--- src/rtl/comp_window_meter_if.sv ---
// Bundles the comparator inputs, window control and measurement results of
// comp_window_meter; master drives control/comparators, slave is the meter.
interface comp_window_meter_if #(
  parameter int N_CH  = 4,
  parameter int CNT_W = 16,
  parameter int WIN_W = 16
);
  logic [N_CH-1:0]       comp_in;
  logic [WIN_W-1:0]      window_len;
  logic                  start;
  logic                  stop;
  logic                  continuous;
  logic [N_CH-1:0]       comp_lvl;
  logic                  busy;
  logic                  res_valid;
  logic [N_CH*CNT_W-1:0] high_cnt;
  logic [N_CH*CNT_W-1:0] edge_cnt;
  logic [N_CH-1:0]       ovf;

  modport master (
    output comp_in, window_len, start, stop, continuous,
    input  comp_lvl, busy, res_valid, high_cnt, edge_cnt, ovf
  );

  modport slave (
    input  comp_in, window_len, start, stop, continuous,
    output comp_lvl, busy, res_valid, high_cnt, edge_cnt, ovf
  );
endinterface

--- src/rtl/comp_window_meter.sv ---
// Multi-channel comparator window meter: synchronise and glitch-filter each
// comparator, then measure per-channel high-time and rising edges per window.
module comp_window_meter #(
  parameter int N_CH        = 4,
  parameter int CNT_W       = 16,
  parameter int WIN_W       = 16,
  parameter int SYNC_STAGES = 2,
  parameter int FILT_LEN    = 3
) (
  input  logic                clk,
  input  logic                rst_n,
  comp_window_meter_if.slave  bus
);
  localparam int              FC_W      = $clog2(FILT_LEN + 1);
  localparam logic [FC_W-1:0] FILT_LAST = FC_W'(FILT_LEN - 1);
  localparam logic [CNT_W-1:0] CNT_MAX  = '1;

  typedef enum logic {IDLE = 1'b0, RUN = 1'b1} state_t;

  logic [SYNC_STAGES-1:0][N_CH-1:0] sync_r;
  logic [N_CH-1:0]                  sync_s;
  logic [N_CH-1:0][FC_W-1:0]        filt_cnt_r;
  logic [N_CH-1:0]                  lvl_r;
  logic [N_CH-1:0]                  lvl_prev_r;
  logic [N_CH-1:0]                  rise_s;

  state_t                           state_r;
  logic [WIN_W-1:0]                 win_len_r;
  logic [WIN_W-1:0]                 win_cnt_r;
  logic                             cont_r;
  logic                             win_end_s;
  logic [N_CH-1:0][CNT_W-1:0]       high_acc_r;
  logic [N_CH-1:0][CNT_W-1:0]       edge_acc_r;
  logic [N_CH-1:0][CNT_W-1:0]       high_nxt_s;
  logic [N_CH-1:0][CNT_W-1:0]       edge_nxt_s;
  logic [N_CH-1:0][CNT_W-1:0]       high_res_r;
  logic [N_CH-1:0][CNT_W-1:0]       edge_res_r;
  logic [N_CH-1:0]                  ovf_acc_r;
  logic [N_CH-1:0]                  ovf_nxt_s;
  logic [N_CH-1:0]                  ovf_r;
  logic                             res_valid_r;

  function automatic logic [CNT_W-1:0] sat_inc(input logic [CNT_W-1:0] cnt, input logic inc);
    if (inc && (cnt != CNT_MAX)) return cnt + CNT_W'(1);
    else return cnt;
  endfunction

  function automatic logic sat_hit(input logic [CNT_W-1:0] cnt, input logic inc);
    return inc && (cnt == CNT_MAX);
  endfunction

  assign sync_s    = sync_r[SYNC_STAGES-1];
  assign rise_s    = lvl_r & ~lvl_prev_r;
  assign win_end_s = (win_cnt_r == (win_len_r - WIN_W'(1)));

  // Synchroniser chain for the asynchronous comparator outputs
  always_ff @(posedge clk or negedge rst_n) begin
    if (!rst_n) begin
      sync_r <= '0;
    end else begin
      sync_r <= {sync_r[SYNC_STAGES-2:0], bus.comp_in};
    end
  end

  // Glitch filter: level flips only after FILT_LEN consecutive disagreeing samples
  always_ff @(posedge clk or negedge rst_n) begin
    if (!rst_n) begin
      filt_cnt_r <= '0;
      lvl_r      <= '0;
      lvl_prev_r <= '0;
    end else begin
      lvl_prev_r <= lvl_r;
      for (int c = 0; c < N_CH; c++) begin
        if (sync_s[c] == lvl_r[c]) begin
          filt_cnt_r[c] <= '0;
        end else if (filt_cnt_r[c] == FILT_LAST) begin
          filt_cnt_r[c] <= '0;
          lvl_r[c]      <= ~lvl_r[c];
        end else begin
          filt_cnt_r[c] <= filt_cnt_r[c] + FC_W'(1);
        end
      end
    end
  end

  // Next accumulator values with saturation and sticky overflow
  always_comb begin
    high_nxt_s = high_acc_r;
    edge_nxt_s = edge_acc_r;
    ovf_nxt_s  = ovf_acc_r;
    for (int c = 0; c < N_CH; c++) begin
      high_nxt_s[c] = sat_inc(high_acc_r[c], lvl_r[c]);
      edge_nxt_s[c] = sat_inc(edge_acc_r[c], rise_s[c]);
      ovf_nxt_s[c]  = ovf_acc_r[c] | sat_hit(high_acc_r[c], lvl_r[c])
                                   | sat_hit(edge_acc_r[c], rise_s[c]);
    end
  end

  // Window FSM: accumulate in RUN, publish results at window end
  always_ff @(posedge clk or negedge rst_n) begin
    if (!rst_n) begin
      state_r     <= IDLE;
      win_len_r   <= '0;
      win_cnt_r   <= '0;
      cont_r      <= 1'b0;
      high_acc_r  <= '0;
      edge_acc_r  <= '0;
      ovf_acc_r   <= '0;
      high_res_r  <= '0;
      edge_res_r  <= '0;
      ovf_r       <= '0;
      res_valid_r <= 1'b0;
    end else begin
      res_valid_r <= 1'b0;
      case (state_r)
        IDLE: begin
          if (bus.start && !bus.stop) begin
            state_r    <= RUN;
            win_len_r  <= (bus.window_len == '0) ? WIN_W'(1) : bus.window_len;
            cont_r     <= bus.continuous;
            win_cnt_r  <= '0;
            high_acc_r <= '0;
            edge_acc_r <= '0;
            ovf_acc_r  <= '0;
          end
        end
        RUN: begin
          // stop wins over window end, so an aborted window never publishes
          if (bus.stop) begin
            state_r <= IDLE;
          end else if (win_end_s) begin
            high_res_r  <= high_nxt_s;
            edge_res_r  <= edge_nxt_s;
            ovf_r       <= ovf_nxt_s;
            res_valid_r <= 1'b1;
            high_acc_r  <= '0;
            edge_acc_r  <= '0;
            ovf_acc_r   <= '0;
            win_cnt_r   <= '0;
            state_r     <= cont_r ? RUN : IDLE;
          end else begin
            high_acc_r <= high_nxt_s;
            edge_acc_r <= edge_nxt_s;
            ovf_acc_r  <= ovf_nxt_s;
            win_cnt_r  <= win_cnt_r + WIN_W'(1);
          end
        end
        default: state_r <= IDLE;
      endcase
    end
  end

  assign bus.comp_lvl  = lvl_r;
  assign bus.busy      = (state_r == RUN);
  assign bus.res_valid = res_valid_r;
  assign bus.high_cnt  = high_res_r;
  assign bus.edge_cnt  = edge_res_r;
  assign bus.ovf       = ovf_r;
endmodule
--- src/flat_wrapper.sv ---
// flat-port wrapper written by rule: the top's interface ports become plain ports
module comp_window_meter_flat 
#(
  parameter int N_CH        = 4,
  parameter int CNT_W       = 16,
  parameter int WIN_W       = 16,
  parameter int SYNC_STAGES = 2,
  parameter int FILT_LEN    = 3
)
  (clk, rst_n, bus_comp_in, bus_window_len, bus_start, bus_stop, bus_continuous, bus_comp_lvl, bus_busy, bus_res_valid, bus_high_cnt, bus_edge_cnt, bus_ovf);
  comp_window_meter_if #(.N_CH(N_CH), .CNT_W(CNT_W), .WIN_W(WIN_W)) bus_i ();
  input  logic clk;
  input  logic rst_n;
  input wire logic [$bits(bus_i.comp_in)-1:0] bus_comp_in;
  input wire logic [$bits(bus_i.window_len)-1:0] bus_window_len;
  input wire logic [$bits(bus_i.start)-1:0] bus_start;
  input wire logic [$bits(bus_i.stop)-1:0] bus_stop;
  input wire logic [$bits(bus_i.continuous)-1:0] bus_continuous;
  output wire logic [$bits(bus_i.comp_lvl)-1:0] bus_comp_lvl;
  output wire logic [$bits(bus_i.busy)-1:0] bus_busy;
  output wire logic [$bits(bus_i.res_valid)-1:0] bus_res_valid;
  output wire logic [$bits(bus_i.high_cnt)-1:0] bus_high_cnt;
  output wire logic [$bits(bus_i.edge_cnt)-1:0] bus_edge_cnt;
  output wire logic [$bits(bus_i.ovf)-1:0] bus_ovf;
  assign bus_i.comp_in = bus_comp_in;
  assign bus_i.window_len = bus_window_len;
  assign bus_i.start = bus_start;
  assign bus_i.stop = bus_stop;
  assign bus_i.continuous = bus_continuous;
  assign bus_comp_lvl = bus_i.comp_lvl;
  assign bus_busy = bus_i.busy;
  assign bus_res_valid = bus_i.res_valid;
  assign bus_high_cnt = bus_i.high_cnt;
  assign bus_edge_cnt = bus_i.edge_cnt;
  assign bus_ovf = bus_i.ovf;
  comp_window_meter #(.N_CH(N_CH), .CNT_W(CNT_W), .WIN_W(WIN_W), .SYNC_STAGES(SYNC_STAGES), .FILT_LEN(FILT_LEN)) u_core (.clk(clk), .rst_n(rst_n), .bus(bus_i));
endmodule
--- config.mk ---
export PLATFORM = asap7
export DESIGN_NAME = comp_window_meter_flat
export DESIGN_NICKNAME = d
export VERILOG_FILES = /design/src/rtl/comp_window_meter_if.sv /design/src/rtl/comp_window_meter.sv /design/src/flat_wrapper.sv
export SDC_FILE = /design/constraint.sdc
export NUM_CORES = 1
export LEC_CHECK = 0
export BUFFER_PORTS_ARGS = -buffer_cell BUFx2_ASAP7_75t_R
export CAP_MARGIN = 20
export CORE_AREA = 1 1 24.8 25
export CORNER = BC
export CTS_BUF_LIST = BUFx4_ASAP7_75t_R
export DETAILED_ROUTE_END_ITERATION = 8
export DIE_AREA = 0 0 25.8 26
export MAX_ROUTING_LAYER = M5
export PLACE_DENSITY = 0.71
export SLEW_MARGIN = 20
export SYNTH_ARGS = -nofsm -noshare
export SYNTH_HDL_FRONTEND = slang
export SYNTH_SLANG_ARGS = --single-unit
--- constraint.sdc ---
# times in ps, capacitances in fF
create_clock -name clk -period 420 [get_ports clk]
set_input_delay 0 -clock clk [delete_from_list [all_inputs] [get_ports clk]]
set_output_delay 0 -clock clk [all_outputs]
set_load 1 [all_outputs]
### After elaboration in Yosys (flattened, before gate mapping)

Cells that the tools add are included.

* bitwise operators: 20
* muxes and demuxes: 40
* eq/ne operators: 27
* reduce and logical (&&, ||, !) cells: 26
* add/sub/neg operators: 14

Operators with widths (count)
* 64-bit 2-to-1 mux: 5
* 64-bit one-hot mux with 2 select lines: 2
* 16-bit 2-to-1 mux: 12
* 16-bit by 1-bit adder with 16-bit output (second input constant): 9
* 16-bit equality test (second input constant): 8
* 16-bit inequality test (second input constant): 8
* 16-bit one-hot mux with 2 select lines: 1
* 1-bit logical AND: 17
* 16-bit equality test: 1
* 16-bit zero test: 1
* 2-bit 2-to-1 mux: 8
* 16-bit by 1-bit subtractor with 16-bit output (second input constant): 1
* 4-bit 2-to-1 mux: 3
* 2-bit AND reduction: 6
* 1-bit NOT: 10
* 2-bit by 1-bit adder with 2-bit output (second input constant): 4
* 2-bit equality test (second input constant): 4
* 1-bit OR: 8
* 4-bit one-hot mux with 2 select lines: 1
* 1-bit 2-to-1 mux: 7
* 4-bit bitwise AND: 1
* 1-bit equality test: 4
* 4-bit NOT: 1
* 3-bit AND reduction: 1
* 4 further kinds: 4

* register bits after elaboration: 323
* output and inout port bits: 138
* input port bits: 25

### Logic depth before layout (Yosys ltp)

Gate-level depths: netlist (run 1).

* depth in word-level cells: 7
* depth in mapped cells: 10
* depth with buffers taken out: 7

### Least setup slack after synthesis (run 1)

Ideal clock, no wire load.

* path kind: flip-flop to flip-flop
* start point: register u_core.win_len_r[4]
* end point: register u_core.high_res_r, in the netlist u_core.bus.high_cnt[13]
* library setup time: 14.7 ps
* period minus slack after synthesis: 300.9 ps
* data required time: 405.3 ps
* stages on the path, launching flop included: 10
* arrival: 286.3 ps
* path slack: 119.1 ps
* path through: DFFASRHQNx1 AND4x2 AND5x1 XNOR2x2 OR5x1 OR5x1 BUFx6f BUFx4f NAND2x1 OA21x2

* cells in the longest elaborated chain, start to end: 3

RTL lines
* start, declared: line comp_window_meter.sv:28 `logic [WIN_W-1:0] win_len_r;`
* start signal, assigned: line comp_window_meter.sv:119 `win_len_r <= (bus.window_len == '0) ? WIN_W'(1) : bus.window_len;`
* 16-bit by 1-bit subtractor with 16-bit output: line comp_window_meter.sv:54 `assign win_end_s = (win_cnt_r == (win_len_r - WIN_W'(1)));`
* 16-bit equality test: line comp_window_meter.sv:54
* 3-bit AND reduction (no source line)
* end signal, assigned: line comp_window_meter.sv:132 `high_res_r <= high_nxt_s;`
* end, declared: line comp_window_meter.sv:36 `logic [N_CH-1:0][CNT_W-1:0] high_res_r;`

No other way between the ends.
A chain may end at the register's enable or synchronous reset.

### Worst setup path in the final report (run 1)

* start point: register u_core.win_len_r[1]
* end point: register u_core.high_res_r, in the netlist u_core.bus.high_cnt[8]

The elaborated chain is that of the path after synthesis.

==> results of run 1 <==
## logic make-up (layout without fill, tap and decap cells)
group / after synthesis / after routing / share of synthesized area
buffers and inverters: 383 / 725 / 0.0788
other: 1 / 323 / 0.000166
xor gates and xnor gates: 106 / 106 / 0.0646
AOI/OAI and AO/OA: 397 / 397 / 0.169
and+or+nand+nor: 624 / 624 / 0.222
DFF: 323 / 323 / 0.465
## power breakdown
group	internal [mW]	switching [mW]
clock	0.439	0.447
sequential	0.875	0.101
combinational	0.273	0.315
total	1.59	0.862
## worst max-delay path, delay by kind of cell (launching register included)
family	cells	cell delay, ps
AOI/OAI and AO/OA	1	18
xor gates and xnor gates	1	29
buffers and inverters	1	33
DFF	1	55
and+or+nand+nor	5	199
## metal layers
metal,vias to the layer above,GRT usage,routed length (microns)
M1,7124,-,-
M2,10925,0.243,2160
M3,1162,0.220,3000
M4,172,0.0263,606
M5,0,0.0205,155
M6,0,-,0
M7,-,-,0
## worst max path at each step
stage	from	to	slack, ps
after floorplan	u_core.win_len_r[4]$_DFFE_PN0P_	u_core.bus.high_cnt[13]$_DFFE_PN0P_	119
after global placement	u_core.win_len_r[1]$_DFFE_PN0P_	u_core.bus.high_cnt[23]$_DFFE_PN0P_	66
after detailed placement	u_core.win_len_r[1]$_DFFE_PN0P_	u_core.bus.high_cnt[32]$_DFFE_PN0P_	59
after CTS	u_core.win_len_r[1]$_DFFE_PN0P_	u_core.bus.high_cnt[32]$_DFFE_PN0P_	54
after global routing	u_core.win_len_r[1]$_DFFE_PN0P_	u_core.bus.high_cnt[21]$_DFFE_PN0P_	24
final	u_core.win_len_r[1]$_DFFE_PN0P_	u_core.bus.high_cnt[8]$_DFFE_PN0P_	29
## sequential cells by signal (all words and copies together), names as in the netlist
signal / cells
u_core.bus.ovf: 4
u_core.win_len_r: 16
u_core.sync_s: 4
u_core.high_acc_r: 64
u_core.bus.busy: 1
u_core.edge_acc_r: 64
u_core.filt_cnt_r: 8
u_core.bus.high_cnt: 64
u_core.bus.comp_lvl: 4
u_core.lvl_prev_r: 4
u_core.win_cnt_r: 16
u_core.sync_r: 4
u_core.ovf_acc_r: 4
u_core.cont_r: 1
u_core.bus.edge_cnt: 64
u_core.bus.res_valid: 1
## Yosys cell counts (11+ instances only)
| cell type | number | area, sq um |
|---|---|---|
| INVx1 | 288 | 12.6 |
| AO32x1 | 27 | 3.15 |
| OAI21x1 | 30 | 3.50 |
| BUFx6f | 11 | 1.60 |
| NOR2x1 | 126 | 11.0 |
| OA21x2 | 49 | 5.00 |
| XOR2x2 | 18 | 2.89 |
| OA211x2 | 37 | 4.32 |
| BUFx3 | 16 | 1.40 |
| OR2x2 | 36 | 3.15 |
| NOR3x1 | 12 | 1.92 |
| AOI21x1 | 25 | 2.92 |
| OAI22x1 | 23 | 3.35 |
| OR3x1 | 84 | 7.35 |
| DFFASRHQNx1 | 323 | 122 |
| NAND2x1 | 46 | 4.02 |
| AO221x1 | 30 | 4.37 |
| BUFx2 | 64 | 4.67 |
| AND3x1 | 63 | 5.51 |
| AND5x1 | 12 | 1.40 |
| AND4x1 | 48 | 4.90 |
| AO21x1 | 152 | 13.3 |
| AND2x2 | 122 | 10.7 |
| OR5x1 | 21 | 2.45 |
| XNOR2x2 | 88 | 14.1 |
| OR4x1 | 44 | 4.49 |
## cell type report
type	count	area, sq um
clock buffer	75	7.65
clock inverter	26	1.53
fill	2902	255
inverter	288	12.6
multi-input combinational	1127	120
sequential	323	122
tap	176	5.13
tie	323	14.1
timing repair buffer	336	26.0
## cells in the final DEF (no fill, tap or decap), drive strengths merged
cell type / instances
AND2: 122
AND3: 63
AND4: 50
AND5: 12
AO21: 152
AO211: 2
AO22: 3
AO221: 30
AO31: 10
AO32: 27
AOI21: 25
AOI211: 5
AOI22: 4
BUF: 411
DFFASRHQN: 323
INV: 314
NAND2: 47
NAND3: 7
NOR2: 126
NOR3: 12
OA21: 49
OA211: 37
OAI21: 30
OAI22: 23
OR2: 36
OR3: 84
OR4: 44
OR5: 21
TIEHI: 323
XNOR2: 88
XOR2: 18
## metrics by stage
step	worst slack [ps]	power, mW	instance area (sq um)
6_report	28.6	2.45	310
5_1_grt	24.1	2.53	310
4_1_cts	54.0	2.45	309
3_5_place_dp	59.3	1.54	290
3_3_place_gp	66.0	1.53	290
2_1_floorplan	119	1.44	277
==> summary.md, run 1 <==
| Metric | Value |
|---|---|
| Buffer type at the clock tree root | `BUFx4` |
| Status | `complete, no violations` |
| Total CTS buffers | `54` |
| Final weighted congestion in routability-driven placement | `0.615` |
| Worst-path fanout max | `52` |
| Vias in the first global route | `17,651` |
| Required time reported for the critical path endpoint | `481 ps` |
| Final setup TNS | `0 ps` |
| Fmax | `2560 MHz` |
| Level count of the clock H-tree | `2` |
| Antenna Violating Nets Remaining | `0` |
| Detailed Routing Iterations Pass 1 | `4` |
| TritonCTS sink count | `323` |
| Gate count of the mapped netlist | `1,834` |
| RSZ-0062 raised after global routing | `false` |
| Leakage power | `158 nW` |
| Final critical-path share of the clock period | `0.932` |
| Number of design-rule violations left by the first detailed-router iteration | `494` |
| Buffer levels on the longest clock path | `3` |
| Worst setup SP type | `flip-flop` |
| Min Tclk post-route | `391 ps` |
| All-layer global routing usage | `0.136` |
| Total wirelength of the detailed-routed design | `5.92 mm` |
| Clock input transition at the sequential cells of the worst setup and hold paths | `13 ps` |
| Clock network latency to the later pin of the worst-skew pair | `78 ps` |
| Post-Place Cells | `2,429` |
| Worst Min Path Start | `bus_continuous` |
| Capturing point of the worst reg2reg path | `u_core.bus.high_cnt[8]$_DFFE_PN0P_` |
| Maximum number of pins on one net before global-route repair | `109` |
| Count of buffers added by post-CTS timing repair for setup | `0` |
| Worst-path cell chain | `AND4x2 > AND5x1 > XNOR2x2 > OR5x1 > OR5x2 > BUFx24 > NAND2x1 > OA21x2` |
| Delay of the slowest cell on the worst path | `61 ps` |
| Worst Hold Path EP | `u_core.cont_r$_DFFE_PN0P_` |
| DR DRC count | `0` |
| Setup slack, reg-to-reg | `29 ps` |
| Final setup violation count | `0` |
| Max-cap check violation count | `0` |
| Yosys cell types | `36` |
| Type of destination of the critical path | `flip-flop` |
| Average cell area after synthesis | `0.143 sq um` |
| Sequential cell area fraction in the yosys report | `0.465` |
| Total half-perimeter wirelength after legalization and detailed placement | `3.95 mm` |
| Global-route wire length before repair | `9.19 mm` |
| Core Util, Final | `0.548` |
| Data arrival at the endpoint of the critical path | `452 ps` |
| Average detailed-routed wire length per instance | `2.22 microns` |
| Worst Hold Depth | `8` |
| Final hold slack | `7.91 ps` |
| Final slew viol count | `0` |
| Share of synthesized flip-flops with an asynchronous set or reset | `1.00` |
| Total Nets Final | `2,478` |
| GR Overflow Total | `0` |
| Maximum resistive drop on vdd | `2.44 mV` |
| Setup Crit Path Kind | `reg -> reg` |
| Post-synthesis cell area | `263 sq um` |
| Slew @ Worst Pin | `274 ps` |
| Via count of the routed design | `19,383` |
| Number of buffer cells added on primary ports | `162` |
| #FFs+latches synth | `323` |
| Via-to-Cell Ratio | `7.25` |
| Die boundary height | `26 microns` |
| Hold_buf cts | `142` |
| Synthesis-to-finish area growth | `17.7%` |
| N_diodes | `0` |
| Clock Skews | `5.71 ps` |
| Final number of hold-violating endpoints | `0` |
| Initial core utilization | `0.466` |
| Number of primary I/O pins | `163` |
| Die width | `25.8 microns` |
| Total die area | `671 sq um` |
| TritonCTS clock tree | `built` |
| Power Density | `7910 mW/mm^2` |
| Main synth FF type | `DFFASRHQNx1` |
| Fraction of final layout cells sized beyond drive strength 1 | `0.323` |
| Crit-path slowest cell | `OR5x2` |
| Synth warnings | `1` |
| Tightest Hold Check Type | `in -> reg` |
| Remaining max-slew budget at the tightest pin | `0.142` |
| Critical register-to-register path startpoint | `u_core.win_len_r[1]$_DFFE_PN0P_` |
| Number of standard cells in the final layout excluding fillers | `2,674` |
| Number of rows in the core area | `88` |
| Worst r2r path cells | `8` |
| Core Footprint | `565 sq um` |
Power figures use the tool's default switching activity.
==> run 2, diff against run 1 <==
CTS_BUF_LIST = BUFx4_ASAP7_75t_R BUFx8_ASAP7_75t_R BUFx16f_ASAP7_75t_R   (was BUFx4_ASAP7_75t_R)
==> summary.md, run 2 (synthesis gave the netlist of run 1 again) <==
| Metric | Value |
|---|---|
| Placed standard-cell area | `290 sq um (unchanged)` |
| DR DRC count | `0 (unchanged)` |
| RSZ-0062 raised after global routing | `false` |
| Final critical-path share of the clock period | `0.951 (+0.0196)` |
| Final slew viol count | `0 (unchanged)` |
| N_diodes | `0 (unchanged)` |
| Tightest Hold Check Type | `in -> async` |
| Slew @ Worst Pin | `265 ps (-9.85 ps)` |
| M2 usage | `0.241 (-0.00218)` |
| Antenna Violating Nets Remaining | `0 (unchanged)` |
| Average detailed-routed wire length per instance | `2.25 microns (+1.4%)` |
| Synthesis-to-finish area growth | `16.3%` |
| Beginning of the critical path | `u_core.win_len_r[1]$_DFFE_PN0P_` |
| Setup Crit Path Kind | `reg -> reg` |
| Total CTS buffers | `18 (-67%)` |
| Total non-filler cell area in the finished layout | `306 sq um (-1.1%)` |
| Final setup TNS | `0 ps (unchanged)` |
| Total die area | `671 sq um (unchanged)` |
| Data arrival at the endpoint of the critical path | `460 ps (+7 ps)` |
| All-layer global routing usage | `0.132 (-0.00386)` |
| Remaining max-slew budget at the tightest pin | `0.173 (+0.0308)` |
| Buffer levels on the longest clock path | `3 (unchanged)` |
| Type of destination of the critical path | `flip-flop` |
| Worst setup SP type | `flip-flop` |
| Hold_buf cts | `126 (-11%)` |
| Fraction of final layout cells sized beyond drive strength 1 | `0.299 (-0.0244)` |
| Total half-perimeter wirelength after legalization and detailed placement | `3.95 mm (unchanged)` |
| Core Util, Final | `0.542 (-0.00617)` |
| Global-route wire length before repair | `8.98 mm (-2.3%)` |
| Power Density | `7810 mW/mm^2 (-1.2%)` |
| Detailed Routing Iterations Pass 1 | `4 (unchanged)` |
| TritonCTS sink count | `323 (unchanged)` |
| Number of rows in the core area | `88 (unchanged)` |
| Number of buffer cells added on primary ports | `162 (unchanged)` |
| Crit path to | `u_core.bus.high_cnt[22]$_DFFE_PN0P_` |
| Vias in the first global route | `17,255 (-2.2%)` |
| Status | `complete, no violations` |
| Fmax | `2500 MHz (-2.1%)` |
| Delay of the slowest cell on the worst path | `61 ps (about the same)` |
| Capturing point of the worst reg2reg path | `u_core.bus.high_cnt[22]$_DFFE_PN0P_` |
| Die boundary height | `26 microns (unchanged)` |
| Max-cap check violation count | `0 (unchanged)` |
| Buffer type at the clock tree root | `BUFx8` |
| TritonCTS clock tree | `built` |
| Leakage power | `157 nW (-0.55%)` |
| Commonest non-fill, non-tap cells in the layout | `DFFASRHQNx1 (323), TIEHIx1 (323), INVx1 (287)` |
| Clock Skews | `8.82 ps (+3.11 ps)` |
| Worst-path cell chain | `AND4x2 > AND5x1 > XNOR2x2 > OR5x1 > OR5x2 > BUFx24 > AND2x2 > AO21x1` |
| Final number of hold-violating endpoints | `0 (unchanged)` |
| Final setup violation count | `0 (unchanged)` |
| Maximum number of pins on one net before global-route repair | `109 (unchanged)` |
| Crit-path slowest cell | `OR5x2` |
| Clock network latency to the later pin of the worst-skew pair | `70 ps (-8 ps)` |
| Clock input transition at the sequential cells of the worst setup and hold paths | `20 ps (+7 ps)` |
| Area of the multi-input gates | `120 sq um (unchanged)` |
| Maximum resistive drop on vdd | `3.88 mV (+59%)` |
| Worst r2r path cells | `8 (unchanged)` |
| Count of filler cells inserted in the layout | `2,902 (unchanged)` |
| Setup slack, reg-to-reg | `20 ps (-8 ps)` |
| M3 capacity usage during global routing | `0.215 (-0.00452)` |
| Total Nets Final | `2,424 (-2.2%)` |
| Busiest metal layer after global routing | `M2` |
| Min Tclk post-route | `400 ps (+8.24 ps)` |
| Final weighted congestion in routability-driven placement | `0.615 (unchanged)` |
| Number of primary I/O pins | `163 (unchanged)` |
| Total wirelength of the detailed-routed design | `5.81 mm (-1.9%)` |
| Total area of sequential cells | `122 sq um (unchanged)` |
| Via count of the routed design | `18,977 (-2.1%)` |
| Required time reported for the critical path endpoint | `480 ps (about the same)` |
| Level count of the clock H-tree | `1 (-1)` |
| Via-to-Cell Ratio | `7.34 (+1.2%)` |
| Family with the most delay on the worst path | `simple AND/OR/NAND/NOR gates` |
| Path length in cells of the critical path | `8 (unchanged)` |
| Die width | `25.8 microns (unchanged)` |
| Core Footprint | `565 sq um (unchanged)` |
| GR Overflow Total | `0 (unchanged)` |
| Number of buffer and inverter stages on the critical path | `1 (unchanged)` |
| Count of buffers added by post-CTS timing repair for setup | `0 (unchanged)` |
| Worst-path fanout max | `52 (unchanged)` |
| M4 Track Usage GR | `0.0220 (-0.00435)` |
| Initial core utilization | `0.466 (unchanged)` |
| Number of design-rule violations left by the first detailed-router iteration | `541 (+9.5%)` |
| Critical register-to-register path startpoint | `u_core.win_len_r[1]$_DFFE_PN0P_` |
## run 2: cell types whose count changed in the layout (fill, tap and decap cells not counted)
cell / previous run / this run
INVx4: 0 / 3
INVx3: 1 / 2
BUFx16f: 0 / 16
INVx2: 26 / 3
BUFx4: 75 / 3
BUFx2: 304 / 286
CKINVDCx5p33: 0 / 1
BUFx8: 1 / 4
INVx5: 0 / 2
## run 2: worst min-delay path: cells and delay by family
| kind | cells | cell delay, ps |
|---|---|---|
| buffers and inverters | 6 | 95 |
## run 2: through the flow
stage	std cells	worst slack (ps)	total power, mW	hold WS [ps]
after global routing	2587	24.1	2.46	3.29
after detailed placement	2429	59.3	1.54	1.20
after CTS	2587	51.6	2.40	0.335
after floorplan	2156	119	1.44	-16.9
final	2587	20.4	2.39	2.82
after global placement	2429	66.0	1.53	1.17
## run 2: power breakdown
| group | switching, mW | internal, mW | leakage, nW | total, mW |
|---|---|---|---|---|
| logic | 0.314 | 0.270 | 116 | 0.585 |
| registers | 0.101 | 0.874 | 34.7 | 0.975 |
| clock network | 0.422 | 0.411 | 6.52 | 0.833 |
## run 2: cell type report
cell class              count  area share
clock buffers              22      0.0195
clock inverters            10     0.00343
inverters                 288      0.0412
multi-input cells        1127       0.392
flip-flops and latches    323       0.400
well taps                 176      0.0168
tie cells                 323      0.0461
repair buffers            318      0.0808
## run 2: worst min-delay path by stage
stage | from | end | slack (ps)
6_report | rst_n | u_core.edge_acc_r[23]$_DFFE_PN0P_ | 3
5_1_grt | bus_window_len[5] | u_core.win_len_r[5]$_DFFE_PN0P_ | 3
4_1_cts | bus_window_len[2] | u_core.win_len_r[2]$_DFFE_PN0P_ | 0.3
3_5_place_dp | bus_comp_in[2] | u_core.sync_r[2]$_DFF_PN0_ | 1
3_3_place_gp | bus_comp_in[2] | u_core.sync_r[2]$_DFF_PN0_ | 1
2_1_floorplan | rst_n | u_core.bus.busy$_DFF_PN0_ | -17
## run 2: layer usage
metal,part of all wire,routed length [microns],vias to the layer above
M1,-,-,6983
M2,0.37,2140,10681
M3,0.51,2960,1182
M4,0.10,602,131
M5,0.019,113,0
M6,0,0,0
M7,0,0,-
==> run 3, diff against run 2 <==
CAP_MARGIN = unset   (was 20)
PLACE_DENSITY = 0.73   (was 0.71)
clock period = 340 ps   (was 420 ps; I/O delays follow)
==> summary.md, run 3 (synthesis gave the netlist of run 1 again) <==
| Metric | Value |
|---|---|
| Final weighted congestion in routability-driven placement | `0.636 (+3.4%)` |
| Worst Min Path Start | `bus_window_len[14]` |
| Fraction of final layout cells sized beyond drive strength 1 | `0.302 (+0.00347)` |
| Fmax | `3030 MHz (+21%)` |
| Clock network fraction of design power | `0.351 (+0.003)` |
| Slew @ Worst Pin | `197 ps (-67.6 ps)` |
| All-layer global routing usage | `0.133 (+0.000673)` |
| GR Overflow Total | `0 (unchanged)` |
| Busiest metal layer after global routing | `M2` |
| Power Density | `9730 mW/mm^2 (+24%)` |
| Detailed Routing Iterations Pass 1 | `4 (unchanged)` |
| Clock Skews | `8.26 ps (-0.563 ps)` |
| Die width | `25.8 microns (unchanged)` |
| Sequential cell fraction of total power | `0.399 (-0.008)` |
| Level count of the clock H-tree | `1 (unchanged)` |
| Number of buffer cells added on primary ports | `162 (unchanged)` |
| Total wirelength of the detailed-routed design | `5.81 mm (-0.10%)` |
| Maximum number of pins on one net before global-route repair | `109 (unchanged)` |
| Buffer type at the clock tree root | `BUFx8` |
| M3 capacity usage during global routing | `0.218 (+0.00324)` |
| Min Tclk post-route | `330 ps (-69.5 ps)` |
| Buffer levels on the longest clock path | `3 (unchanged)` |
| Critical register-to-register path startpoint | `u_core.win_len_r[0]$_DFFE_PN0P_` |
| N_diodes | `0 (unchanged)` |
| Worst-path fanout max | `55 (+5.8%)` |
| Worst r2r path cells | `9 (+1)` |
| Type of destination of the critical path | `flip-flop` |
| RSZ-0062 raised after global routing | `false` |
| DR DRC count | `0 (unchanged)` |
| Setup Crit Path Kind | `reg -> reg` |
| Leakage power | `159 nW (+1.4%)` |
| Via count of the routed design | `19,080 (+0.54%)` |
| Total Nets Final | `2,437 (+0.54%)` |
| Tightest Hold Check Type | `in -> reg` |
| Setup slack, reg-to-reg | `10 ps (-10 ps)` |
| Switching power as a share of total power | `0.341 (-0.00906)` |
| Final slew viol count | `0 (unchanged)` |
| Number of rows in the core area | `88 (unchanged)` |
| Total CTS buffers | `19 (+1)` |
| Core Footprint | `565 sq um (unchanged)` |
| Cell-internal power | `1.98 mW (+27%)` |
| Worst Hold Depth | `7` |
| Max-cap check violation count | `0 (unchanged)` |
| Worst setup SP type | `flip-flop` |
| Via-to-Cell Ratio | `7.34 (about the same)` |
| Data arrival at the endpoint of the critical path | `381 ps (-79 ps)` |
| Final critical-path share of the clock period | `0.971 (+0.0194)` |
| Count of buffers added by post-CTS timing repair for setup | `0 (unchanged)` |
| Average detailed-routed wire length per instance | `2.23 microns (-0.56%)` |
| Global-route wire length before repair | `9.03 mm (+0.59%)` |
| Capturing point of the worst reg2reg path | `u_core.bus.edge_cnt[28]$_DFFE_PN0P_` |
| TritonCTS clock tree | `built` |
| Status | `complete, no violations` |
| Commonest non-fill, non-tap cells in the layout | `DFFASRHQNx1 (323), TIEHIx1 (323), INVx1 (287)` |
| Gate power share | `0.250 (+0.006)` |
| Worst Hold Path EP | `u_core.win_len_r[14]$_DFFE_PN0P_` |
| Total half-perimeter wirelength after legalization and detailed placement | `3.99 mm (+1.2%)` |
| Die boundary height | `26 microns (unchanged)` |
| Final setup violation count | `0 (unchanged)` |
| Number of design-rule violations left by the first detailed-router iteration | `514 (-5.0%)` |
| Switching power total | `1.02 mW (+22%)` |
| TritonCTS sink count | `323 (unchanged)` |
| Vias in the first global route | `17,406 (+0.88%)` |
| Clock input transition at the sequential cells of the worst setup and hold paths | `15 ps (-5 ps)` |
| Remaining max-slew budget at the tightest pin | `0.384 (+0.211)` |
| Clock network latency to the later pin of the worst-skew pair | `70 ps (about the same)` |
| Final number of hold-violating endpoints | `0 (unchanged)` |
| M4 Track Usage GR | `0.0207 (-0.00126)` |
| Antenna Violating Nets Remaining | `0 (unchanged)` |
| Synthesis-to-finish area growth | `17.1%` |
| Maximum resistive drop on vdd | `4.36 mV (+12%)` |
| M2 usage | `0.245 (+0.00399)` |
| Number of primary I/O pins | `163 (unchanged)` |
| Final setup TNS | `0 ps (unchanged)` |
| Initial core utilization | `0.466 (unchanged)` |
| Required time reported for the critical path endpoint | `391 ps (-89 ps)` |
| Total die area | `671 sq um (unchanged)` |
| Overall power consumption | `3.00 mW (+25%)` |
==> run 3: changes by cell type in the layout (fill, tap and decap cells not counted), sizes merged <==
cell	before	now
BUF	340	356
INV	297	293
==> run 3: repair_timing <==
action                                 CTS  global route
gates resized for setup                  0             0
hold buffers                           120             2
endpoints found under the hold margin  168            14
==> run 3: cell type report <==
type / count / area [sq um]
Fill cell: 2826 / 256
Tie cell: 323 / 14.1
Sequential cell: 323 / 122
Timing Repair Buffer: 330 / 26.4
Multi-Input combinational cell: 1127 / 120
Inverter: 288 / 12.6
Clock inverter: 6 / 0.671
Clock buffer: 26 / 6.59
Tap cell: 176 / 5.13
==> run 3: metrics by stage <==
step                      cell area [sq um]  cells  utilization  hold WS [ps]  worst slack [ps]
final                                   308   2599        0.546          4.74              9.90
after global routing                    308   2599        0.546          2.22              2.06
after CTS                               307   2595        0.544         0.637              15.1
after detailed placement                291   2443        0.516          1.14              19.5
after global placement                  291   2443        0.516          1.18              23.9
after floorplan                         277   2156            -         -16.9              39.1
==> run 3: critical path: stages, from the launching register on <==
cell         delay, ps
DFFASRHQNx1         50
AND4x2              34
BUFx3               25
XNOR2x2             29
AO21x1              16
AO221x1             24
OR5x2               44
BUFx24              24
OR3x1               35
OAI21x1              6
==> run 3: routing by layer <==
metal  vias to the layer above  wire, microns  share of wire
M7                           -              0              0
M6                           0              0              0
M5                           0            109          0.019
M4                         139            588           0.10
M3                        1236           2990           0.51
M2                       10697           2120           0.37
M1                        7008              -              -
==> run 3: power groups by stage <==
stage	combinational [mW]	clock [mW]	sequential, mW
6_report	0.748	1.05	1.20
5_1_grt	0.779	1.10	1.20
4_1_cts	0.740	1.06	1.20
3_5_place_dp	0.701	0	1.22
3_3_place_gp	0.692	0	1.22
2_1_floorplan	0.586	0	1.19
==> run 3: how the worst max path moves through the flow <==
stage                                          startpoint                             endpoint  slack, ps  depth (start not counted)
after detailed placement  u_core.win_len_r[0]$_DFFE_PN0P_  u_core.bus.high_cnt[46]$_DFFE_PN0P_         20                         10
final                     u_core.win_len_r[0]$_DFFE_PN0P_  u_core.bus.edge_cnt[28]$_DFFE_PN0P_         10                          9
after global placement    u_core.win_len_r[0]$_DFFE_PN0P_  u_core.bus.high_cnt[46]$_DFFE_PN0P_         24                         10
after global routing      u_core.win_len_r[0]$_DFFE_PN0P_  u_core.bus.edge_cnt[28]$_DFFE_PN0P_          2                          9
after floorplan           u_core.win_len_r[4]$_DFFE_PN0P_  u_core.bus.high_cnt[13]$_DFFE_PN0P_         39                          9
after CTS                 u_core.win_len_r[0]$_DFFE_PN0P_  u_core.bus.high_cnt[46]$_DFFE_PN0P_         15                         10
